The PDK used here is ASAP7 with modified .lib files: the timing, capacitance and power values were changed, while the .lef, .gds and wire RC files are unchanged. All results below are for the modified .lib, and differ from what the original PDK gives.

**config.mk**
```make
export PLATFORM = asap7
export DESIGN_NAME = fp_addsub_param_flat
export DESIGN_NICKNAME = d
export VERILOG_FILES = /design/src/rtl/fp_addsub_param_if.sv /design/src/rtl/fp_addsub_param.sv /design/src/flat_wrapper.sv
export SDC_FILE = /design/constraint.sdc
export NUM_CORES = 1
export LEC_CHECK = 0
export BUFFER_PORTS_ARGS = -buffer_cell BUFx2_ASAP7_75t_R
export CORE_UTILIZATION = 54
export CORNER = TC
export CTS_CLUSTER_DIAMETER = 15
export DETAILED_ROUTE_END_ITERATION = 8
export GPL_TIMING_DRIVEN = 1
export PLACE_DENSITY = 0.74
export SLEW_MARGIN = 20
export SYNTH_ARGS = -nofsm -noshare
export SYNTH_HDL_FRONTEND = slang
export SYNTH_SLANG_ARGS = --single-unit
export TC_NLDM_LIB_FILES = /design/modified/asap7sc7p5t_AO_RVT_TT_nldm_211120.lib /design/modified/asap7sc7p5t_INVBUF_RVT_TT_nldm_220122.lib /design/modified/asap7sc7p5t_OA_RVT_TT_nldm_211120.lib /design/modified/asap7sc7p5t_SIMPLE_RVT_TT_nldm_211120.lib /design/modified/asap7sc7p5t_SEQ_RVT_TT_nldm_220123.lib
```
**constraint.sdc**
```tcl
# times in ps, capacitances in fF
create_clock -name clk -period 1082 [get_ports clk]
set_clock_uncertainty 10 [all_clocks]
set_input_delay 162.3 -clock clk [delete_from_list [all_inputs] [get_ports clk]]
set_output_delay 162.3 -clock clk [all_outputs]
set_load 3 [all_outputs]
```
**src/rtl/fp_addsub_param_if.sv**
```systemverilog
// Request/response bundle between the calculator control FSM and the FP add/sub unit.
interface fp_addsub_param_if #(
  parameter int EW = 8,
  parameter int MW = 23
);
  logic             start;
  logic             op;
  logic [EW+MW:0]   x;
  logic [EW+MW:0]   y;
  logic             busy;
  logic             done;
  logic [EW+MW:0]   result;
  logic [3:0]       flags;

  modport master (output start, op, x, y, input busy, done, result, flags);
  modport slave  (input start, op, x, y, output busy, done, result, flags);
endinterface

```
**src/rtl/fp_addsub_param.sv**
```systemverilog
// Multi-cycle parametrised FP adder/subtractor: FTZ, RNE rounding, special values,
// status flags {invalid, overflow, underflow, inexact} and a busy/done handshake.
module fp_addsub_param #(
  parameter int EW = 8,
  parameter int MW = 23
) (
  input  logic              clk,
  input  logic              rst_n,
  fp_addsub_param_if.slave  bus
);
  localparam int FW = 1 + EW + MW;
  localparam int W  = MW + 4;  // {hidden, mant, G, R, S}; bit W is the carry
  localparam logic [EW-1:0] EMAX     = {EW{1'b1}};
  localparam logic [EW:0]   E_ONE    = (EW+1)'(1);
  localparam logic [EW:0]   COLLAPSE = (EW+1)'(MW + 3);

  typedef struct packed {
    logic          s;
    logic [EW-1:0] e;
    logic [MW-1:0] f;
  } fp_t;

  typedef enum logic [2:0] {S_IDLE, S_ALIGN, S_ADD, S_NORM, S_ROUND, S_DONE} state_t;

  state_t state, nxt;

  logic          sgn, sub;
  logic [EW:0]   ea, eb;
  logic [W:0]    ma, mb;
  logic [FW-1:0] res_q;
  logic [3:0]    flg_q;

  // operand decode, with y already carrying the effective sign
  fp_t fx, fy, fa, fb;
  logic x_nan, y_nan, x_inf, y_inf, x_zero, y_zero, special, x_ge;

  assign fx = bus.x;
  assign fy = {bus.y[FW-1] ^ bus.op, bus.y[FW-2:0]};

  assign x_nan   = (fx.e == EMAX) && (fx.f != '0);
  assign y_nan   = (fy.e == EMAX) && (fy.f != '0);
  assign x_inf   = (fx.e == EMAX) && (fx.f == '0);
  assign y_inf   = (fy.e == EMAX) && (fy.f == '0);
  assign x_zero  = (fx.e == '0);
  assign y_zero  = (fy.e == '0);
  assign special = x_nan | y_nan | x_inf | y_inf | x_zero | y_zero;

  assign x_ge = {fx.e, fx.f} >= {fy.e, fy.f};
  assign fa   = x_ge ? fx : fy;
  assign fb   = x_ge ? fy : fx;

  logic [FW-1:0] qnan, spec_res;
  logic [3:0]    spec_flg;

  assign qnan = {1'b0, EMAX, 1'b1, {(MW-1){1'b0}}};

  always_comb begin
    spec_res = '0;
    spec_flg = '0;
    if (x_nan || y_nan) begin
      spec_res = qnan;
    end else if (x_inf && y_inf) begin
      if (fx.s != fy.s) begin
        spec_res = qnan;
        spec_flg = 4'b1000;
      end else begin
        spec_res = {fx.s, EMAX, {MW{1'b0}}};
      end
    end else if (x_inf) begin
      spec_res = {fx.s, EMAX, {MW{1'b0}}};
    end else if (y_inf) begin
      spec_res = {fy.s, EMAX, {MW{1'b0}}};
    end else if (x_zero && y_zero) begin
      spec_res = {fx.s & fy.s, {(FW-1){1'b0}}};
    end else if (x_zero) begin
      spec_res = fy;
    end else begin
      spec_res = fx;
    end
  end

  // datapath helpers
  logic [EW:0] diff, eb_inc, e_dec, er;
  logic        collapse;
  logic [W:0]  sum, norm_sh;

  assign diff     = ea - eb;
  assign collapse = diff > COLLAPSE;
  assign eb_inc   = eb + E_ONE;
  assign e_dec    = ea - E_ONE;
  assign sum      = sub ? (ma - mb) : (ma + mb);
  assign norm_sh  = {ma[W-1:0], 1'b0};

  // RNE on the stored fraction; hidden bit is 1 whenever the result is not flushed,
  // so a fraction carry-out is the mantissa carry-out
  logic          g, r, s, lsb, inc, inexact;
  logic [MW:0]   fr;
  logic [FW-1:0] rnd_res;
  logic [3:0]    rnd_flg;

  assign lsb     = ma[3];
  assign g       = ma[2];
  assign r       = ma[1];
  assign s       = ma[0];
  assign inc     = g & (r | s | lsb);
  assign inexact = g | r | s;
  assign fr      = {1'b0, ma[W-2:3]} + {{MW{1'b0}}, inc};
  assign er      = ea + {{EW{1'b0}}, fr[MW]};

  always_comb begin
    rnd_res = {sgn, er[EW-1:0], fr[MW-1:0]};
    rnd_flg = {3'b000, inexact};
    if (ea == '0) begin
      rnd_res = {sgn, {(FW-1){1'b0}}};
      rnd_flg = 4'b0011;
    end else if (er >= {1'b0, EMAX}) begin
      rnd_res = {sgn, EMAX, {MW{1'b0}}};
      rnd_flg = 4'b0101;
    end
  end

  // state register
  always_ff @(posedge clk or negedge rst_n) begin
    if (!rst_n) state <= S_IDLE;
    else        state <= nxt;
  end

  // next state
  always_comb begin
    nxt = state;
    unique case (state)
      S_IDLE:  if (bus.start) nxt = special ? S_DONE : ((fa.e == fb.e) ? S_ADD : S_ALIGN);
      S_ALIGN: if (collapse || eb_inc == ea) nxt = S_ADD;
      S_ADD: begin
        if (sum == '0)                 nxt = S_DONE;
        else if (sum[W] || !sum[W-1])  nxt = S_NORM;
        else                           nxt = S_ROUND;
      end
      S_NORM:  if (ma[W] || norm_sh[W-1] || e_dec == '0) nxt = S_ROUND;
      S_ROUND: nxt = S_DONE;
      S_DONE:  nxt = S_IDLE;
      default: nxt = S_IDLE;
    endcase
  end

  // outputs
  always_comb begin
    bus.busy   = (state != S_IDLE);
    bus.done   = (state == S_DONE);
    bus.result = res_q;
    bus.flags  = flg_q;
  end

  // working datapath
  always_ff @(posedge clk or negedge rst_n) begin
    if (!rst_n) begin
      sgn <= 1'b0;
      sub <= 1'b0;
      ea  <= '0;
      eb  <= '0;
      ma  <= '0;
      mb  <= '0;
    end else begin
      unique case (state)
        S_IDLE: if (bus.start && !special) begin
          sgn <= fa.s;
          sub <= fa.s ^ fb.s;
          ea  <= {1'b0, fa.e};
          eb  <= {1'b0, fb.e};
          ma  <= {2'b01, fa.f, 3'b000};
          mb  <= {2'b01, fb.f, 3'b000};
        end
        S_ALIGN: begin
          if (collapse) begin
            // B is entirely below the sticky position: only its presence matters
            mb <= {{W{1'b0}}, 1'b1};
            eb <= ea;
          end else begin
            mb <= {1'b0, mb[W:2], mb[1] | mb[0]};
            eb <= eb_inc;
          end
        end
        S_ADD: ma <= sum;
        S_NORM: begin
          if (ma[W]) begin
            ma <= {1'b0, ma[W:2], ma[1] | ma[0]};
            ea <= ea + E_ONE;
          end else begin
            ma <= norm_sh;
            ea <= e_dec;
          end
        end
        default: ;
      endcase
    end
  end

  // result/flags only change on the way into DONE
  always_ff @(posedge clk or negedge rst_n) begin
    if (!rst_n) begin
      res_q <= '0;
      flg_q <= '0;
    end else if (state == S_IDLE && bus.start && special) begin
      res_q <= spec_res;
      flg_q <= spec_flg;
    end else if (state == S_ADD && sum == '0) begin
      res_q <= '0;
      flg_q <= '0;
    end else if (state == S_ROUND) begin
      res_q <= rnd_res;
      flg_q <= rnd_flg;
    end
  end
endmodule
```
**src/flat_wrapper.sv**
```systemverilog
// flat-port wrapper written by rule: the top's interface ports become plain ports
module fp_addsub_param_flat 
#(
  parameter int EW = 8,
  parameter int MW = 23
)
  (clk, rst_n, bus_start, bus_op, bus_x, bus_y, bus_busy, bus_done, bus_result, bus_flags);
  fp_addsub_param_if #(.EW(EW), .MW(MW)) bus_i ();
  input  logic clk;
  input  logic rst_n;
  input wire logic [$bits(bus_i.start)-1:0] bus_start;
  input wire logic [$bits(bus_i.op)-1:0] bus_op;
  input wire logic [$bits(bus_i.x)-1:0] bus_x;
  input wire logic [$bits(bus_i.y)-1:0] bus_y;
  output wire logic [$bits(bus_i.busy)-1:0] bus_busy;
  output wire logic [$bits(bus_i.done)-1:0] bus_done;
  output wire logic [$bits(bus_i.result)-1:0] bus_result;
  output wire logic [$bits(bus_i.flags)-1:0] bus_flags;
  assign bus_i.start = bus_start;
  assign bus_i.op = bus_op;
  assign bus_i.x = bus_x;
  assign bus_i.y = bus_y;
  assign bus_busy = bus_i.busy;
  assign bus_done = bus_i.done;
  assign bus_result = bus_i.result;
  assign bus_flags = bus_i.flags;
  fp_addsub_param #(.EW(EW), .MW(MW)) u_core (.clk(clk), .rst_n(rst_n), .bus(bus_i));
endmodule
```
**asap7_excerpts/config.mk**
```make
# Some lines of asap7/config.mk
# The design's config.mk overrides what is set with ?=.
export DONT_USE_CELLS          = *x1p*_ASAP7* *xp*_ASAP7*
export DONT_USE_CELLS          += SDF* ICG*
export PLACE_DENSITY ?= 0.60
export MIN_ROUTING_LAYER       ?= M2
export MIN_CLK_ROUTING_LAYER   ?= M4
export MAX_ROUTING_LAYER       ?= M7
```
**asap7_excerpts/tech.lef**
```lef
# Some lines of asap7/lef/asap7_tech_1x_201209.lef
LAYER M2
  TYPE ROUTING ;
  DIRECTION HORIZONTAL ;
  WIDTH 0.018 ;
  PITCH 0.045 0.036 ;
END M2
LAYER M3
  TYPE ROUTING ;
  DIRECTION VERTICAL ;
  PITCH 0.036 ;
  WIDTH 0.018 ;
END M3
LAYER M4
  TYPE ROUTING ;
  DIRECTION HORIZONTAL ;
  PITCH 0.048 ;
  WIDTH 0.024 ;
END M4
LAYER M5
  TYPE ROUTING ;
  DIRECTION VERTICAL ;
  PITCH 0.048 ;
  WIDTH 0.024 ;
END M5
LAYER M6
  TYPE ROUTING ;
  DIRECTION HORIZONTAL ;
  PITCH 0.064 ;
  WIDTH 0.032 ;
END M6
LAYER M7
  TYPE ROUTING ;
  DIRECTION VERTICAL ;
  PITCH 0.064 ;
  WIDTH 0.032 ;
  TYPE ROUTING ;
  DIRECTION VERTICAL ;
END M7
# Some lines of asap7/lef/asap7sc7p5t_28_R_1x_220121a.lef
SITE asap7sc7p5t
  CLASS CORE ;
  SIZE 0.054 BY 0.270 ;
END asap7sc7p5t
```
**asap7_excerpts/setRC.tcl**
```tcl
# Some lines of asap7/setRC.tcl
# kohm/um and fF/um, for estimates until the routed wires are extracted.
set_layer_rc -layer M2 -resistance 4.62311E-02 -capacitance 1.84542E-01
set_layer_rc -layer M3 -resistance 3.63251E-02 -capacitance 1.53955E-01
set_layer_rc -layer M4 -resistance 2.03083E-02 -capacitance 1.89434E-01
set_layer_rc -layer M5 -resistance 1.93005E-02 -capacitance 1.71593E-01
set_layer_rc -layer M6 -resistance 1.18619E-02 -capacitance 1.76146E-01
set_layer_rc -layer M7 -resistance 1.25311E-02 -capacitance 1.47030E-01
set_wire_rc -signal -resistance 3.23151E-02 -capacitance 1.73323E-01
set_wire_rc -clock -resistance 5.13971E-02 -capacitance 1.44549E-01
```
**asap7_excerpts/modified/cells.lib**
```liberty
/* Modified .lib (not the original ASAP7 values) */
/* An excerpt, not the whole library; the values are the modified ones that the flow read. It holds,
   for a selection of cell families, the type with the most total area after synthesis of run 1.
   Some cells of the worst setup path after layout of run 1 are included. Some of that path's arcs
   have their delay table, with only the index points near the path's slews and loads. Where several
   tables fit an arc's edges, the slowest sets its delay; tables that set no delay on this path are
   left out. The other tables are samples, cut to their first index points. Units and nominal
   conditions, the same in each file, are given once. Everything else is left out. */
/* /design/modified/asap7sc7p5t_AO_RVT_TT_nldm_211120.lib (modified) */
library (asap7sc7p5t_AO_RVT_TT_nldm_211120) {
  delay_model : table_lookup;
  capacitive_load_unit (1,ff);
  leakage_power_unit : "1pW";
  time_unit : "1ps";
  voltage_unit : "1V";
  input_threshold_pct_fall : 50;
  input_threshold_pct_rise : 50;
  nom_voltage : 0.7;
  output_threshold_pct_fall : 50;
  output_threshold_pct_rise : 50;
  slew_lower_threshold_pct_fall : 10;
  slew_lower_threshold_pct_rise : 10;
  slew_upper_threshold_pct_fall : 90;
  slew_upper_threshold_pct_rise : 90;
  lu_table_template (delay_template_7x7_x1) {
    variable_1 : input_net_transition;
    variable_2 : total_output_net_capacitance;
  }
  power_lut_template (power_template_7x7_x1) {
    variable_1 : input_transition_time;
    variable_2 : total_output_net_capacitance;
  }
  cell (AO21x1_ASAP7_75t_R) {
    area : 0.08748;
    leakage_power () {
      value : 104.346;
    }
    pin (Y) {
      direction : output;
      function : "(A1 * A2) + (B)";
      internal_power () {
        related_pin : "B";
        when : "(!A1 * !A2)";
        rise_power (power_template_7x7_x1) {
          index_1 ("5, 10, 20");
          index_2 ("0.72, 1.44, 2.88");
          values ( \
            "0.093997, 0.0977672, 0.100854", \
            "0.0901282, 0.0936854, 0.0968855", \
            "0.0863375, 0.0893355, 0.0933739" \
          );
        }
      }
    }
    pin (A1) {
      direction : input;
      capacitance : 0.394778;
    }
    pin (A2) {
      direction : input;
      capacitance : 0.404714;
    }
    pin (B) {
      direction : input;
      capacitance : 0.405223;
    }
  }
  cell (AO22x2_ASAP7_75t_R) {
    area : 0.1458;
    pin (Y) {
      direction : output;
      function : "(A1 * A2) + (B1 * B2)";
      timing () {
        related_pin : "A2";
        timing_sense : positive_unate;
        timing_type : combinational;
        when : "(A1 * !B1 * B2)";
        cell_fall (delay_template_7x7_x1) {
          index_1 ("10, 20");
          index_2 ("1.44, 2.88");
          values ( \
            "23.4563, 26.4727", \
            "25.6361, 28.6496" \
          );
        }
      }
    }
    pin (A1) {
      direction : input;
      capacitance : 0.362238;
    }
    pin (A2) {
      direction : input;
      capacitance : 0.396661;
    }
    pin (B1) {
      direction : input;
      capacitance : 0.387737;
    }
    pin (B2) {
      direction : input;
      capacitance : 0.415273;
    }
  }
}
/* /design/modified/asap7sc7p5t_INVBUF_RVT_TT_nldm_220122.lib (modified) */
library (asap7sc7p5t_INVBUF_RVT_TT_nldm_211120) {
  lu_table_template (delay_template_7x7_x1) {
    variable_1 : input_net_transition;
    variable_2 : total_output_net_capacitance;
  }
  power_lut_template (power_template_7x7_x1) {
    variable_1 : input_transition_time;
    variable_2 : total_output_net_capacitance;
  }
  cell (BUFx2_ASAP7_75t_R) {
    area : 0.0729;
    leakage_power () {
      value : 125.512;
    }
    pin (Y) {
      direction : output;
      function : "A";
      timing () {
        related_pin : "A";
        timing_sense : positive_unate;
        timing_type : combinational;
        cell_rise (delay_template_7x7_x1) {
          index_1 ("5, 10");
          index_2 ("1.44, 2.88");
          values ( \
            "13.1971, 15.7809", \
            "14.5824, 17.1119" \
          );
        }
      }
      internal_power () {
        related_pin : "A";
        rise_power (power_template_7x7_x1) {
          index_1 ("5, 10, 20");
          index_2 ("1.44, 2.88, 5.76");
          values ( \
            "0.139034, 0.145683, 0.151687", \
            "0.136118, 0.142215, 0.149014", \
            "0.130049, 0.133941, 0.138306" \
          );
        }
      }
    }
    pin (A) {
      direction : input;
      capacitance : 0.357967;
    }
  }
  cell (INVx1_ASAP7_75t_R) {
    area : 0.04374;
    leakage_power () {
      value : 51.1588;
    }
    pin (Y) {
      direction : output;
      function : "!A";
      timing () {
        related_pin : "A";
        timing_sense : negative_unate;
        timing_type : combinational;
        cell_rise (delay_template_7x7_x1) {
          index_1 ("5, 10, 20");
          index_2 ("0.72, 1.44");
          values ( \
            "5.94015, 8.46348", \
            "7.48145, 9.98967", \
            "9.97015, 13.131" \
          );
        }
      }
    }
    pin (A) {
      direction : input;
      capacitance : 0.508341;
    }
  }
}
/* /design/modified/asap7sc7p5t_OA_RVT_TT_nldm_211120.lib (modified) */
library (asap7sc7p5t_OA_RVT_TT_nldm_211120) {
  lu_table_template (delay_template_7x7_x1) {
    variable_1 : input_net_transition;
    variable_2 : total_output_net_capacitance;
  }
  cell (OA211x2_ASAP7_75t_R) {
    area : 0.11664;
    leakage_power () {
      value : 137.848;
    }
    pin (Y) {
      direction : output;
      function : "(A1 * B * C) + (A2 * B * C)";
    }
    pin (A1) {
      direction : input;
      capacitance : 0.322141;
    }
    pin (A2) {
      direction : input;
      capacitance : 0.341159;
    }
    pin (B) {
      direction : input;
      capacitance : 0.259916;
    }
    pin (C) {
      direction : input;
      capacitance : 0.26694;
    }
  }
  cell (OA221x2_ASAP7_75t_R) {
    area : 0.23328;
    pin (Y) {
      direction : output;
      function : "(A1 * B1 * C) + (A1 * B2 * C) + (A2 * B1 * C) + (A2 * B2 * C)";
      timing () {
        related_pin : "A1";
        timing_sense : positive_unate;
        timing_type : combinational;
        when : "(!A2 * B1 * B2 * C)";
        cell_fall (delay_template_7x7_x1) {
          index_1 ("5, 10");
          index_2 ("1.44, 2.88");
          values ( \
            "39.5927, 43.8901", \
            "40.9535, 45.256" \
          );
        }
      }
    }
    pin (A1) {
      direction : input;
      capacitance : 0.571596;
    }
    pin (A2) {
      direction : input;
      capacitance : 0.612551;
    }
    pin (B1) {
      direction : input;
      capacitance : 0.559412;
    }
    pin (B2) {
      direction : input;
      capacitance : 0.602286;
    }
    pin (C) {
      direction : input;
      capacitance : 0.592762;
    }
  }
}
/* /design/modified/asap7sc7p5t_SIMPLE_RVT_TT_nldm_211120.lib (modified) */
library (asap7sc7p5t_SIMPLE_RVT_TT_nldm_211120) {
  lu_table_template (delay_template_7x7_x1) {
    variable_1 : input_net_transition;
    variable_2 : total_output_net_capacitance;
  }
  cell (AND2x2_ASAP7_75t_R) {
    area : 0.08748;
    leakage_power () {
      value : 94.3652;
    }
    pin (Y) {
      direction : output;
      function : "(A * B)";
    }
    pin (A) {
      direction : input;
      capacitance : 0.347995;
    }
    pin (B) {
      direction : input;
      capacitance : 0.378952;
    }
  }
  cell (AND4x1_ASAP7_75t_R) {
    area : 0.10206;
    pin (Y) {
      direction : output;
      function : "(A * B * C * D)";
      timing () {
        related_pin : "A";
        timing_sense : positive_unate;
        timing_type : combinational;
        cell_rise (delay_template_7x7_x1) {
          index_1 ("40, 80, 160");
          index_2 ("5.76, 11.52, 23.04");
          values ( \
            "50.6048, 70.5315, 109.705", \
            "57.2067, 77.3561, 116.547", \
            "66.3618, 86.4919, 126.216" \
          );
        }
      }
    }
    pin (A) {
      direction : input;
      capacitance : 0.428126;
    }
    pin (B) {
      direction : input;
      capacitance : 0.397815;
    }
    pin (C) {
      direction : input;
      capacitance : 0.395499;
    }
    pin (D) {
      direction : input;
      capacitance : 0.408801;
    }
  }
  cell (MAJx2_ASAP7_75t_R) {
    area : 0.13122;
    leakage_power () {
      value : 184.843;
    }
    pin (Y) {
      direction : output;
      function : "(A * B) + (A * C) + (B * C)";
      timing () {
        related_pin : "A";
        timing_sense : positive_unate;
        timing_type : combinational;
        cell_rise (delay_template_7x7_x1) {
          index_1 ("5, 10");
          index_2 ("1.44, 2.88, 5.76");
          values ( \
            "22.2426, 26.1895, 32.891", \
            "23.7567, 27.6958, 34.3969" \
          );
        }
      }
    }
    pin (A) {
      direction : input;
      capacitance : 0.430285;
    }
    pin (B) {
      direction : input;
      capacitance : 0.811951;
    }
    pin (C) {
      direction : input;
      capacitance : 0.690487;
    }
  }
  cell (NAND2x1_ASAP7_75t_R) {
    area : 0.08748;
    leakage_power () {
      value : 55.6537;
    }
    pin (Y) {
      direction : output;
      function : "(!A) + (!B)";
    }
    pin (A) {
      direction : input;
      capacitance : 0.673324;
    }
    pin (B) {
      direction : input;
      capacitance : 0.673425;
    }
  }
  cell (NAND3x2_ASAP7_75t_R) {
    area : 0.2916;
    pin (Y) {
      direction : output;
      function : "(!A) + (!B) + (!C)";
      timing () {
        related_pin : "C";
        timing_sense : negative_unate;
        timing_type : combinational;
        cell_rise (delay_template_7x7_x1) {
          index_1 ("40, 80, 160");
          index_2 ("11.52, 23.04");
          values ( \
            "54.1018, 79.8209", \
            "70.9477, 97.1018", \
            "98.0301, 130.517" \
          );
        }
      }
    }
    pin (A) {
      direction : input;
      capacitance : 1.79781;
    }
    pin (B) {
      direction : input;
      capacitance : 1.75737;
    }
    pin (C) {
      direction : input;
      capacitance : 1.62158;
    }
  }
  cell (NOR2x1_ASAP7_75t_R) {
    area : 0.08748;
    leakage_power () {
      value : 50.8789;
    }
    pin (Y) {
      direction : output;
      function : "(!A * !B)";
    }
    pin (A) {
      direction : input;
      capacitance : 0.811102;
    }
    pin (B) {
      direction : input;
      capacitance : 0.823916;
    }
  }
  cell (NOR3x2_ASAP7_75t_R) {
    area : 0.2916;
    pin (Y) {
      direction : output;
      function : "(!A * !B * !C)";
      timing () {
        related_pin : "C";
        timing_sense : negative_unate;
        timing_type : combinational;
        cell_fall (delay_template_7x7_x1) {
          index_1 ("80, 160, 320");
          index_2 ("1.44, 2.88");
          values ( \
            "35.234, 40.1436", \
            "48.5907, 55.1269", \
            "67.8652, 76.331" \
          );
        }
      }
    }
    pin (A) {
      direction : input;
      capacitance : 2.15691;
    }
    pin (B) {
      direction : input;
      capacitance : 2.10935;
    }
    pin (C) {
      direction : input;
      capacitance : 1.94585;
    }
  }
  cell (OR2x2_ASAP7_75t_R) {
    area : 0.08748;
    pin (Y) {
      direction : output;
      function : "(A) + (B)";
      timing () {
        related_pin : "A";
        timing_sense : positive_unate;
        timing_type : combinational;
        cell_fall (delay_template_7x7_x1) {
          index_1 ("10, 20");
          index_2 ("1.44, 2.88");
          values ( \
            "24.4198, 27.8091", \
            "26.9967, 30.388" \
          );
        }
      }
    }
    pin (A) {
      direction : input;
      capacitance : 0.374971;
    }
    pin (B) {
      direction : input;
      capacitance : 0.385365;
    }
  }
  cell (OR3x1_ASAP7_75t_R) {
    area : 0.08748;
    leakage_power () {
      value : 121.507;
    }
    pin (Y) {
      direction : output;
      function : "(A) + (B) + (C)";
    }
    pin (A) {
      direction : input;
      capacitance : 0.437717;
    }
    pin (B) {
      direction : input;
      capacitance : 0.409266;
    }
    pin (C) {
      direction : input;
      capacitance : 0.409478;
    }
  }
  cell (TIEHIx1_ASAP7_75t_R) {
    area : 0.04374;
    leakage_power () {
      value : 0.613783;
    }
    pin (H) {
      direction : output;
      function : "1";
    }
  }
  cell (XNOR2x2_ASAP7_75t_R) {
    area : 0.16038;
    leakage_power () {
      value : 264.921;
    }
    pin (Y) {
      direction : output;
      function : "(A * B) + (!A * !B)";
      timing () {
        related_pin : "A";
        timing_sense : positive_unate;
        timing_type : combinational;
        when : "B";
        cell_rise (delay_template_7x7_x1) {
          index_1 ("5, 10, 20");
          index_2 ("1.44, 2.88, 5.76");
          values ( \
            "13.6299, 15.9301, 19.8804", \
            "14.3485, 16.6485, 20.5995", \
            "15.7478, 18.0401, 21.9765" \
          );
        }
      }
    }
    pin (A) {
      direction : input;
      capacitance : 0.807304;
    }
    pin (B) {
      direction : input;
      capacitance : 0.780489;
    }
  }
}
/* /design/modified/asap7sc7p5t_SEQ_RVT_TT_nldm_220123.lib (modified) */
library (asap7sc7p5t_SEQ_RVT_TT_nldm_220123) {
  lu_table_template (delay_template_7x7) {
    variable_1 : input_net_transition;
    variable_2 : total_output_net_capacitance;
  }
  power_lut_template (passive_power_template_7x1) {
    variable_1 : input_transition_time;
  }
  cell (DFFASRHQNx1_ASAP7_75t_R) {
    area : 0.37908;
    leakage_power () {
      value : 343.38;
    }
    pin (QN) {
      direction : output;
      function : "IQN";
      timing () {
        related_pin : "CLK";
        timing_sense : non_unate;
        timing_type : rising_edge;
        cell_rise (delay_template_7x7) {
          index_1 ("10, 20, 40");
          index_2 ("5.76, 11.52");
          values ( \
            "65.4791, 85.1448", \
            "68.1996, 87.8818", \
            "72.7178, 92.3805" \
          );
        }
      }
    }
    pin (CLK) {
      direction : input;
      capacitance : 0.439754;
      internal_power () {
        when : "(!D * !RESETN * !SETN * !QN)";
        rise_power (passive_power_template_7x1) {
          index_1 ("5, 10, 20");
          values ( \
            "0.216281, 0.213927, 0.209975" \
          );
        }
      }
    }
    pin (D) {
      direction : input;
      capacitance : 0.533595;
    }
    pin (RESETN) {
      direction : input;
      capacitance : 0.7028;
    }
    pin (SETN) {
      direction : input;
      capacitance : 1.02548;
    }
    ff (IQN,IQNN) {
      clear : "!SETN";
      clocked_on : "CLK";
      next_state : "!D";
      preset : "!RESETN";
    }
  }
}
```
(results with the modified .lib)
# The excerpt's cells in the synthesized netlist of run 1
# cell_type count area_um2
set synth_cell_usage {}
lappend synth_cell_usage {DFFASRHQNx1 114 43.215}
lappend synth_cell_usage {BUFx2 224 16.330}
lappend synth_cell_usage {AO21x1 179 15.659}
lappend synth_cell_usage {XNOR2x2 80 12.830}
lappend synth_cell_usage {AND2x2 139 12.160}
lappend synth_cell_usage {OA211x2 76 8.865}
lappend synth_cell_usage {OR3x1 89 7.786}
lappend synth_cell_usage {INVx1 169 7.392}
lappend synth_cell_usage {NAND2x1 75 6.561}
lappend synth_cell_usage {NOR2x1 70 6.124}
lappend synth_cell_usage {OR2x2 51 4.461}
lappend synth_cell_usage {MAJx2 20 2.624}
lappend synth_cell_usage {AND4x1 25 2.552}
lappend synth_cell_usage {OA221x2 4 0.933}
lappend synth_cell_usage {NAND3x2 1 0.292}
lappend synth_cell_usage {NOR3x2 1 0.292}
lappend synth_cell_usage {AO22x2 1 0.146}
lappend synth_cell_usage {TIEHIx1 1 0.044}
lappend synth_cell_usage {{types not in the excerpt (31)} 541 69.678}
lappend synth_cell_usage {{all cells} 1860 217.942}

# Slew, load and delay along the final worst setup path of run 1
# Extracted parasitics: loads include the wires, and delays are computed at the effective capacitance, not at the whole load.
dict set report layout_launch {
  path_type {flip-flop to flip-flop}
  launch_clock_arrival_ps 59.9
}
# cell_type pins edge_in_out input_wire_delay_ps input_slew_ps load_cap_fF arc_delay_ps out_arrival_ps
set layout_arcs {}
lappend layout_arcs {DFFASRHQNx1 CLK->QN rise->rise 0.0 11.0 7.22 70.3 130.2}
lappend layout_arcs {AND4x1 A->Y rise->rise 1.1 63.3 13.25 78.0 209.3}
lappend layout_arcs {AND4x1 A->Y rise->rise 4.8 112.4 14.67 89.9 304.0}
lappend layout_arcs {NOR3x2 C->Y rise->fall 4.7 123.7 1.08 41.1 349.8}
lappend layout_arcs {OR5x1 B->Y fall->fall 0.1 38.8 0.88 48.1 398.0}
lappend layout_arcs {AO22x2 A2->Y fall->fall 0.0 17.2 1.74 25.6 423.6}
lappend layout_arcs {OR2x2 A->Y fall->fall 0.1 10.9 0.65 22.8 446.5}
lappend layout_arcs {OA221x2 A1->Y fall->fall 0.0 8.3 2.06 42.3 488.8}
lappend layout_arcs {OA211x2 C->Y fall->fall 0.2 17.6 0.67 43.0 532.1}
lappend layout_arcs {OR5x1 A->Y fall->fall 0.1 14.0 2.42 47.2 579.4}
lappend layout_arcs {OR5x1 A->Y fall->fall 0.2 28.9 0.94 43.0 622.6}
lappend layout_arcs {OR5x2 D->Y fall->fall 0.1 17.4 22.98 95.9 718.6}
lappend layout_arcs {NAND3x2 C->Y fall->rise 13.2 110.6 19.91 99.8 831.6}
lappend layout_arcs {OA22x2 A2->Y rise->rise 7.7 138.2 0.74 49.3 888.6}
dict set report layout_path_end {
  arrival_time_ps 888.7
  required_time_ps 1114.8
  setup_slack_ps 226.1
}

(results with the modified .lib)
==> metrics.md, run 1 <==
| Metric | Value |
|---|---|
| Antenna cell count | `0` |
| Startpoint Class | `flop` |
| Most common cell on crit path | `OR5x1` |
| Antenna Nets Post-Route | `0` |
| DR WL M4 | `1.07 mm` |
| I/O pins | `106` |
| First-pass GRT wire length | `8.68 mm` |
| Multi-input gate area | `147 sq um` |
| Port bufs | `105` |
| CTS Buf Count | `17` |
| Synth unique cells | `49` |
| H-tree depth | `4` |
| Starting DRT DRC Count | `559` |
| FMAX | `1170 MHz` |
| Max cap viols | `0` |
| Critical path required time | `1115 ps` |
| Yosys Warn Count | `1` |
| CTS tree | `done` |
| Post_cts resized | `0` |
| Vias/cell | `9.03` |
| Seq. cell area | `43.2 sq um` |
| Syn Area/Cell | `0.117 sq um` |
| Final Power | `0.00164 W` |
| Gate Count Post-Synth | `1860` |
| Cell Area, Synth | `218 sq um` |
| Adder-cell area share of the yosys netlist | `1.95%` |
| Overall routing resource usage | `14.2%` |
| Top cells by area, synth | `DFFASRHQNx1 20%, BUFx2 7.5%, AO21x1 7.2%` |
| Via count of the first global-routing pass | `15600` |
| Final-report setup violation count | `0` |
| Least-Margin Pin Slew | `237 ps` |
| Post-synthesis xor/xnor area fraction | `7.87%` |
| Worst setup startpoint | `u_core.mb[3]` |
| RSZ-0062 raised after global routing | `no` |
| Buf+Inv Stages, Crit Path | `0` |
| Worst hold stages | `1` |
| DP HPWL | `4.35 mm` |
| Share of cells above drive strength 1 | `37.7%` |
| Min Tclk post-route | `856 ps` |
| First-pass DRT Iterations | `4` |
| Max VDD drop | `2.32 mV` |
| Leak pwr | `150 nW` |
| Ys async rst share | `100%` |
| Routed length on M3 | `2.64 mm` |
| Seq cells post-synth | `114` |
| Crit-path leading delay family | `simple AND/OR/NAND/NOR gates` |
| Largest area contributor in the netlist | `DFFASRHQNx1` |
| Total core area | `400 sq um` |
| Area delta synth->final | `1.69%` |
| Worst path max stage delay | `100 ps` |
| Fin nets | `1929` |
| Clk root buf | `BUFx4` |
| Via count | `18200` |
| Routed WL | `5.82 mm` |
| Slew Viols, Final | `0` |
| Routed WL per cell | `2.89 um` |
| # fillers | `2069` |
| Crit Path Max Fanout | `34` |
| Outcome | `completed` |
| Power Dens Cells | `7390 nW/um^2` |
| # DRC | `0` |
| Worst path depth | `13` |
| Post-synthesis compound-gate area fraction | `31.1%` |
| DRT M2 WL | `1.95 mm` |
| Total grt overflow | `0` |
| Synth top area share | `19.8%` |
| Clock sink count | `114` |
| Worst rel slew slack | `25.8%` |
| Worst Hold Launch | `u_core.bus.flags[3]` |
| Die X-Extent | `22.1 um` |
| Initial Utilization | `54.4%` |
| Later-pin clock latency in the skew report | `61 ps` |
| Post-synthesis sequential area ratio | `19.8%` |
| TNS Setup | `0 ps` |
| R2r startpoint | `u_core.mb[3]` |
| Crit. End Element | `flop` |
| Gpl congestion | `0.621` |
| Crit path max-delay cell type | `NAND3x2` |
| Worst hold-check path type | `flop to flop` |
| # hold bufs at CTS | `0` |
| Simple logic cell fraction of the synthesized area | `26.7%` |
| Height of the chip | `22.1 um` |
| Largest family of logic cells by synthesized area | `compound AO/OA/AOI/OAI gates` |
| Top-count cell post-synth | `BUFx2` |
| Fin crit share | `79.1%` |
| Final Hold Viols | `0` |
| Synth Flop Type | `DFFASRHQNx1` |
| Arrival time worst endpoint | `889 ps` |
| R2R cell count | `13` |
| Post-synth top cells | `224 x BUFx2, 179 x AO21x1, 169 x INVx1` |
| Critical-path cell list | `AND4x1, AND4x1, NOR3x2, OR5x1, AO22x2, OR2x2, OA221x2, OA211x2, OR5x1, OR5x1, OR5x2, NAND3x2, OA22x2` |
| Post-CTS setup repair buffer count | `0` |
| Largest net degree at the start of global routing | `115` |
| Max Root-Sink Buffers | `2` |
| Clk slew on worst S/H paths | `11 ps` |
| WS Path Type | `flop to flop` |
| Die area | `488 sq um` |
| Rows | `74` |
report_power, final:
group | internal [W] | switching [W] | total [W]
registers | 0.000173 | 0.0000956 | 0.000269
logic | 0.000688 | 0.000554 | 0.00124
clock network | 0.0000684 | 0.0000587 | 0.000127
cell usage in the layout (no fill, tap or decap), drive strengths merged, types with 51 or more instances in the layout:
| cell type | n |
|---|---|
| AO21 | 179 |
| BUF | 134 |
| XNOR2 | 80 |
| AND2 | 139 |
| OA211 | 76 |
| INV | 180 |
| DFFASRHQN | 114 |
| OA21 | 65 |
| OR2 | 51 |
| TIEHI | 114 |
| NOR2 | 70 |
| OR3 | 89 |
| NAND2 | 76 |
| AND3 | 80 |
sequential cells by signal, indices dropped and copies added (netlist names):
register and count:
u_core.state 3, u_core.ea 9, u_core.bus.result 32, u_core.ma 28
u_core.sgn 1, u_core.mb 27, u_core.bus.flags 4, u_core.sub 1
u_core.eb 9
area by class of cell:
type                            instances  share of cell area, %
Clock buffer                           20                   1.80
Multi-Input combinational cell       1323                   66.4
Clock inverter                         12                  0.612
Inverter                              169                   3.34
Timing Repair Buffer                  114                   4.12
Tap cell                              148                   1.95
Tie cell                              114                   2.25
Sequential cell                       114                   19.5
routing by layer:
metal	track usage [%]	vias to the layer above	part of all wire (%)
M2	33.9	9839	34
M5	3.40	0	2.7
M3	26.3	1783	45
M7	0	-	0
M6	0	0	0
M1	-	6414	-
M4	6.05	142	18
through the flow:
stage / utilization [%] / hold slack (ps) / setup slack (ps) / std cells / instance area [sq um]
floorplan: - / 34.1 / 480 / 1973 / 223
global placement: 54.0 / 38.4 / 262 / 1981 / 216
detailed placement: 54.0 / 36.6 / 249 / 1981 / 216
CTS: 55.3 / 36.7 / 250 / 2013 / 221
global route: 55.4 / 37.8 / 214 / 2014 / 222
finish: 55.4 / 36.8 / 226 / 2014 / 222
path summary, 6_finish.rpt:
check                                        to  slack [ps]
min reg2reg                 u_core.bus.flags[3]          37
max reg2reg                u_core.bus.result[8]         226
max in group asynchronous          u_core.ma[6]         878
min                         u_core.bus.flags[3]          37
min in group asynchronous          u_core.ea[0]         108
max                        u_core.bus.result[8]         226
logic make-up (layout without fill, tap and decap cells):
kind of cell / count (synthesis) / after routing
AO/OA/AOI/OAI: 564 / 564
adder cells (fa/ha/maj): 28 / 28
AND/OR/NAND/NOR: 624 / 624
XOR/XNOR: 107 / 107
other: 1 / 114
buffers and inverters: 422 / 315
flip-flops: 114 / 114
Power figures use the tool's default switching activity.
==> inputs of run 2 (changes only) <==
--- a/config.mk
+++ b/config.mk
@@ -11,7 +11,7 @@
 export CTS_CLUSTER_DIAMETER = 15
 export DETAILED_ROUTE_END_ITERATION = 8
 export GPL_TIMING_DRIVEN = 1
-export PLACE_DENSITY = 0.74
+export PLACE_DENSITY = 0.77
 export SLEW_MARGIN = 20
 export SYNTH_ARGS = -nofsm -noshare
 export SYNTH_HDL_FRONTEND = slang
==> constraint.sdc (replaced) <==
# times in ps, capacitances in fF
create_clock -name clk -period 780 [get_ports clk]
set_clock_uncertainty 10 [all_clocks]
set_input_delay 117 -clock clk [delete_from_list [all_inputs] [get_ports clk]]
set_output_delay 117 -clock clk [all_outputs]
set_load 3 [all_outputs]
(results with the modified .lib)
==> run 2 against run 1 <==
Routed wire length is 4.6% lower. Final cell count up 0.40%. Count of clock-buffer cells in the layout grew 2. Sequential power grew 39%. Combinational power up 40%. Non-clock buffer count grew 8. Utilization increased by 0.22 points. Sequential share of layout area decreased by 0.078 points. Worst setup slack worse by 170 ps. Hold slack better by 2.6 ps. Critical path type unchanged. Final area increased by 0.40%. Largest power group unchanged. First-iteration DRC count is 14% higher.
==> metrics.md, run 2 (same netlist as run 1, synthesis figures left out) <==
| Metric | Value |
|---|---|
| Clk pwr share | `7.3% (-0.5 points)` |
| Max cap viols | `0 (unchanged)` |
| Port bufs | `105 (unchanged)` |
| Startpoint Class | `flop` |
| R2R cell count | `15 (+2)` |
| Worst hold-check path type | `flop to flop` |
| Worst Hold Launch | `u_core.bus.flags[1]` |
| Outcome | `completed` |
| Initial Utilization | `54.4% (unchanged)` |
| Design area | `223 sq um (+0.40%)` |
| Routed WL per cell | `2.75 um (-5.0%)` |
| Critical path required time | `810 ps (-305 ps)` |
| Rows | `74 (unchanged)` |
| WS Path Type | `flop to flop` |
| Comb power frac | `76.3% (+0.5 points)` |
| Gpl congestion | `0.633 (+1.9%)` |
| Final Power | `0.00228 W (+39%)` |
| Worst hold stages | `1 (unchanged)` |
| Max VDD drop | `3.14 mV (+35%)` |
| Overall routing resource usage | `13.5% (-0.69 points)` |
| First-pass DRT Iterations | `5 (+1)` |
| # DRC | `0 (unchanged)` |
| Share of cells above drive strength 1 | `37.9% (+0.27 points)` |
| Arrival time worst endpoint | `754 ps (-134 ps)` |
| Crit Path Max Fanout | `34 (unchanged)` |
| Routed length on M3 | `2.54 mm (-4.1%)` |
| Commonest cells after routing, fill and taps aside | `179 x AO21x1, 168 x INVx1, 139 x AND2x2` |
| R2r startpoint | `u_core.mb[8]` |
| Pint | `0.00130 W (+40%)` |
| Max Root-Sink Buffers | `2 (unchanged)` |
| Antenna cell count | `0 (unchanged)` |
| RR Endpoint | `u_core.bus.result[5]` |
| Final-report setup violation count | `0 (unchanged)` |
| Reg-to-reg setup timing slack | `56 ps (-170 ps)` |
| Post-CTS setup repair buffer count | `0 (unchanged)` |
| Die X-Extent | `22.1 um (unchanged)` |
| First-pass GRT wire length | `8.37 mm (-3.6%)` |
| Placed Area | `217 sq um (+0.54%)` |
| Clk root buf | `BUFx4` |
| Clock sink count | `114 (unchanged)` |
| Fin crit share | `92.8% (+14 points)` |
| Total core area | `400 sq um (unchanged)` |
| Total grt overflow | `0 (unchanged)` |
| Crit. End Element | `flop` |
| Sw Share | `43.1% (-0.15 points)` |
| Later-pin clock latency in the skew report | `58 ps (-4 ps)` |
| FMAX | `1380 MHz (+18%)` |
| Slew Viols, Final | `0 (unchanged)` |
| Power Dens Cells | `10300 nW/um^2 (+39%)` |
| CTS Buf Count | `17 (unchanged)` |
| CTS tree | `done` |
| Area delta synth->final | `2.10%` |
| Clk slew on worst S/H paths | `10 ps (about the same)` |
| Via count of the first global-routing pass | `15400 (-1.5%)` |
| # hold bufs at CTS | `0 (unchanged)` |
| RSZ-0062 raised after global routing | `no` |
| Starting DRT DRC Count | `636 (+14%)` |
| Post_cts resized | `0 (unchanged)` |
| Final Hold Viols | `0 (unchanged)` |
| Largest net degree at the start of global routing | `115 (unchanged)` |
| Fin nets | `1937 (+0.41%)` |
| Vias/cell | `8.97 (-0.64%)` |
| Via count | `18100 (-0.24%)` |
| Routed WL | `5.55 mm (-4.6%)` |
| I/O pins | `106 (unchanged)` |
| Worst rel slew slack | `35.7% (+9.9 points)` |
| DP HPWL | `4.25 mm (-2.4%)` |
| H-tree depth | `4 (unchanged)` |
| Sequential power share | `16.4% (about the same)` |
| Worst setup startpoint | `u_core.mb[8]` |
| Commonest non-fill, non-tap cell in the layout | `AO21x1` |
| Leak pwr | `152 nW (+1.3%)` |
| Height of the chip | `22.1 um (unchanged)` |
| DRT M2 WL | `1.88 mm (-4.0%)` |
| NetSw | `0.000985 W (+39%)` |
| TNS Setup | `0 ps (unchanged)` |
| Largest register FFs | `32 (unchanged)` |
| Least-Margin Pin Slew | `206 ps (-31.8 ps)` |
| Min Tclk post-route | `724 ps (-132 ps)` |
| Hold Path End | `u_core.bus.flags[1]` |
| Die area | `488 sq um (unchanged)` |
| Antenna Nets Post-Route | `0 (unchanged)` |
| DR WL M4 | `1.01 mm (-5.4%)` |
[run 2: cell count changes in the layout (fill, tap and decap cells not counted)]
| cell | delta |
|---|---|
| INVx4 | -1 |
| CKINVDCx5p33 | -1 |
| BUFx6f | +8 |
| INVx5 | -2 |
| BUFx5 | +2 |
| INVx3 | +3 |
| INVx6 | -1 |
[run 2: area by class of cell]
type                       instances  area [sq um]
clock buffer                      22          4.21
clock inverter                    10         0.846
fill                            2094           178
inverter                         169          7.41
multi-input combinational       1323           147
sequential                       114          43.2
tap                              148          4.32
tie                              114          4.99
timing repair buffer             122          10.3
[run 2: worst max-delay path, cell delays in order (launching register included)]
cell         delay (ps)
DFFASRHQNx1          73
AND4x1               55
AND4x1               32
BUFx6f               18
NOR3x2               20
OR5x1                46
AO22x2               26
OR2x2                23
OA221x2              43
OA211x2              43
OR5x1                52
OR5x1                46
OR5x2                55
BUFx6f               19
NAND3x2              68
OA22x2               51
[run 2: worst max path at each step]
stage | endpoint | slack (ps) | cells past startpoint
2_1_floorplan | u_core.bus.result[10] | 178 | 20
3_3_place_gp | u_core.bus.result[5] | 80 | 15
3_5_place_dp | u_core.bus.result[5] | 72 | 15
4_1_cts | u_core.bus.result[9] | 71 | 15
5_1_grt | u_core.bus.result[6] | 39 | 15
6_report | u_core.bus.result[5] | 56 | 15
[run 2: layer usage]
layer	vias up	track usage, %	share of wire (%)
M1	6430	-	-
M2	9756	33.5	34
M3	1815	25.3	46
M4	133	4.66	18
M5	0	2.68	2.4
M6	0	0	0
M7	-	0	0
[run 2: per-stage QoR]
stage	worst slack [ps]	std cells	hold WS (ps)	utilization, %
final	55.8	2022	39.4	55.6
after global routing	38.5	2022	38.9	55.6
after CTS	71.2	2021	38.2	55.5
after detailed placement	72.2	1989	37.2	54.2
after global placement	79.6	1989	37.9	54.2
after floorplan	178	1973	34.1	-
[run 2: power by group through the flow]
stage	clock, W	sequential, W	combinational (W)
floorplan	0	0.000268	0.00168
global placement	0	0.000369	0.00170
detailed placement	0	0.000371	0.00171
CTS	0.000168	0.000370	0.00172
global route	0.000174	0.000381	0.00181
finish	0.000168	0.000374	0.00174
==> inputs of run 3 (changes only) <==
--- a/config.mk
+++ b/config.mk
@@ -5,7 +5,8 @@
 export SDC_FILE = /design/constraint.sdc
 export NUM_CORES = 1
 export LEC_CHECK = 0
-export BUFFER_PORTS_ARGS = -buffer_cell BUFx2_ASAP7_75t_R
+export BUFFER_PORTS_ARGS = -buffer_cell BUFx3_ASAP7_75t_R
+export CORE_MARGIN = 1
 export CORE_UTILIZATION = 54
 export CORNER = TC
 export CTS_CLUSTER_DIAMETER = 15
(results with the modified .lib)
==> run 3 against run 2 <==
Final area up 1.1%. Sequential share of layout area down 0.21 points. Utilization up 0.59 points. Maximum frequency down 0.34%. Largest cell class unchanged. Critical endpoint is now u_core.bus.result[1]. Hold slack worse by 2.2 ps. Register-to-register slack worse by 2 ps.
==> metrics.md, run 3 (same netlist as run 1, synthesis figures left out) <==
| Metric | Value |
|---|---|
| Largest register FFs | `32 (unchanged)` |
| Slew Viols, Final | `0 (unchanged)` |
| Share of cells above drive strength 1 | `38.0% (about the same)` |
| Final-report setup violation count | `0 (unchanged)` |
| Buf+Inv Stages, Crit Path | `3 (+1)` |
| Fin nets | `1939 (+0.10%)` |
| Antenna cell count | `0 (unchanged)` |
| Most common cell on crit path | `BUFx6f` |
| Fin crit share | `93.2% (+0.32 points)` |
| WS Path Type | `flop to flop` |
| Rows | `74 (unchanged)` |
| Hold Path End | `u_core.bus.flags[3]` |
| Setup ws final | `53.3 ps (-2.50 ps)` |
| Crit-path leading delay family | `simple AND/OR/NAND/NOR gates` |
| # DRC | `0 (unchanged)` |
| First-pass DRT Iterations | `4 (-1)` |
| Leak pwr | `156 nW (+3.0%)` |
| Final core area utilization | `56.2% (+0.59 points)` |
| Worst path max stage delay | `73 ps (about the same)` |
| FMAX | `1380 MHz (-0.34%)` |
| Max Root-Sink Buffers | `2 (unchanged)` |
| Reg-to-reg setup timing slack | `53 ps (-2 ps)` |
| Antenna Nets Post-Route | `0 (unchanged)` |
| Critical path required time | `811 ps (about the same)` |
| RSZ-0062 raised after global routing | `no` |
| Post-CTS setup repair buffer count | `0 (unchanged)` |
| Height of the chip | `22.1 um (unchanged)` |
| Routed WL per cell | `2.77 um (+0.81%)` |
| Dpl ws | `72.2 ps (+0.0299 ps)` |
| Largest net degree at the start of global routing | `115 (unchanged)` |
| Later-pin clock latency in the skew report | `58 ps (about the same)` |
| DRT M2 WL | `1.92 mm (+2.4%)` |
| Port bufs | `105 (unchanged)` |
| Worst hold stages | `1 (unchanged)` |
| Vias/cell | `8.98 (+0.17%)` |
| First-pass GRT wire length | `8.47 mm (+1.2%)` |
| Clk slew on worst S/H paths | `11 ps (about the same)` |
| CTS tree | `done` |
| Min Tclk post-route | `727 ps (+2.50 ps)` |
| Via count of the first global-routing pass | `15600 (+1.1%)` |
| Placed Area | `219 sq um (+0.77%)` |
| Routed length on M3 | `2.59 mm (+2.1%)` |
| Total core area | `400 sq um (unchanged)` |
| I/O pins | `106 (unchanged)` |
| Die X-Extent | `22.1 um (unchanged)` |
| R2R cell count | `15 (unchanged)` |
| CTS Buf Count | `17 (unchanged)` |
| Via count | `18200 (+0.22%)` |
| Clk root buf | `BUFx4` |
| Commonest cells after routing, fill and taps aside | `179 x AO21x1, 168 x INVx1, 139 x AND2x2` |
| Starting DRT DRC Count | `668 (+5.0%)` |
| Clock sink count | `114 (unchanged)` |
| R2r startpoint | `u_core.mb[3]` |
| Post_cts resized | `0 (unchanged)` |
| DR WL M4 | `980 um (-2.7%)` |
| Top Layer Used | `M5` |
| Crit path max-delay cell type | `DFFASRHQNx1` |
| Arrival time worst endpoint | `758 ps (+4 ps)` |
| Commonest non-fill, non-tap cell in the layout | `AO21x1` |
| Max VDD drop | `3.20 mV (+2.1%)` |
| H-tree depth | `4 (unchanged)` |
| Power Dens Cells | `10300 nW/um^2 (about the same)` |
| # hold bufs at CTS | `0 (unchanged)` |
| Die area | `488 sq um (unchanged)` |
| Design area | `225 sq um (+1.1%)` |
| Final Hold Viols | `0 (unchanged)` |
| Overall routing resource usage | `13.7% (+0.18 points)` |
| Area delta synth->final | `3.19%` |
| Total grt overflow | `0 (unchanged)` |
| Startpoint Class | `flop` |
| Outcome | `completed` |
| Initial Utilization | `54.4% (unchanged)` |
| Worst hold-check path type | `flop to flop` |
| Gpl congestion | `0.633 (about the same)` |
| Worst rel slew slack | `35.3% (-0.45 points)` |
| Critical-path cell list | `AND4x1, BUFx6f, AND4x1, BUFx6f, OA211x2, OR4x1, OA31x2, OA221x2, OA211x2, OR5x1, OR5x1, OR5x2, BUFx6f, NAND3x2, OA22x2` |
| Least-Margin Pin Slew | `207 ps (+1.44 ps)` |
| Worst Hold Launch | `u_core.bus.flags[3]` |
| TNS Setup | `0 ps (unchanged)` |
| Max cap viols | `0 (unchanged)` |
| Crit. End Element | `flop` |
| Routed WL | `5.60 mm (+0.86%)` |
| Crit Path Max Fanout | `34 (unchanged)` |
| RR Endpoint | `u_core.bus.result[1]` |
| DP HPWL | `4.27 mm (+0.55%)` |
==> run 3: stage by stage <==
stage / instances / power (W) / hold WS, ps
after global routing: 2023 / 0.00238 / 40.1
after detailed placement: 1990 / 0.00209 / 36.4
final: 2023 / 0.00231 / 37.2
after CTS: 2021 / 0.00227 / 37.4
after global placement: 1990 / 0.00208 / 38.0
after floorplan: 1973 / 0.00195 / 34.1
==> run 3: final cells by class <==
cell class	instances	area (sq um)
well taps	148	4.32
fillers	2015	175
inverters	169	7.41
repair buffers	124	12.3
flip-flops and latches	114	43.2
clock buffers	23	4.51
clock inverters	8	0.933
multi-input cells	1323	147
tie cells	114	4.99
==> run 3: worst max path at each step <==
stage | start | endpoint | slack [ps] | cells after the start
floorplan | u_core.sub | u_core.bus.result[10] | 178 | 20
global placement | u_core.mb[8] | u_core.bus.result[6] | 80 | 15
detailed placement | u_core.mb[8] | u_core.bus.result[1] | 72 | 15
CTS | u_core.mb[8] | u_core.bus.result[1] | 71 | 15
global route | u_core.mb[8] | u_core.bus.result[6] | 38 | 15
finish | u_core.mb[3] | u_core.bus.result[1] | 53 | 15
==> run 3: worst reg2reg max path: cells and delay by family (launching register included) <==
family                 cells  stage delay (ps)
AOI/OAI and AO/OA          5              235
DFF                        1               73
buffers and inverters      3               55
and+or+nand+nor            7              338
==> run 3: routing by layer <==
metal | vias up | track usage (%)
M1 | 6434 | -
M2 | 9873 | 34.0
M3 | 1742 | 25.9
M4 | 124 | 4.66
M5 | 0 | 2.36
M6 | 0 | 0
M7 | - | 0
==> run 3: report_power, final <==
group          total (W)  internal, W  switching [W]
Combinational    0.00176     0.000974       0.000785
Sequential      0.000375     0.000241       0.000134
Clock           0.000174     0.000101      0.0000730
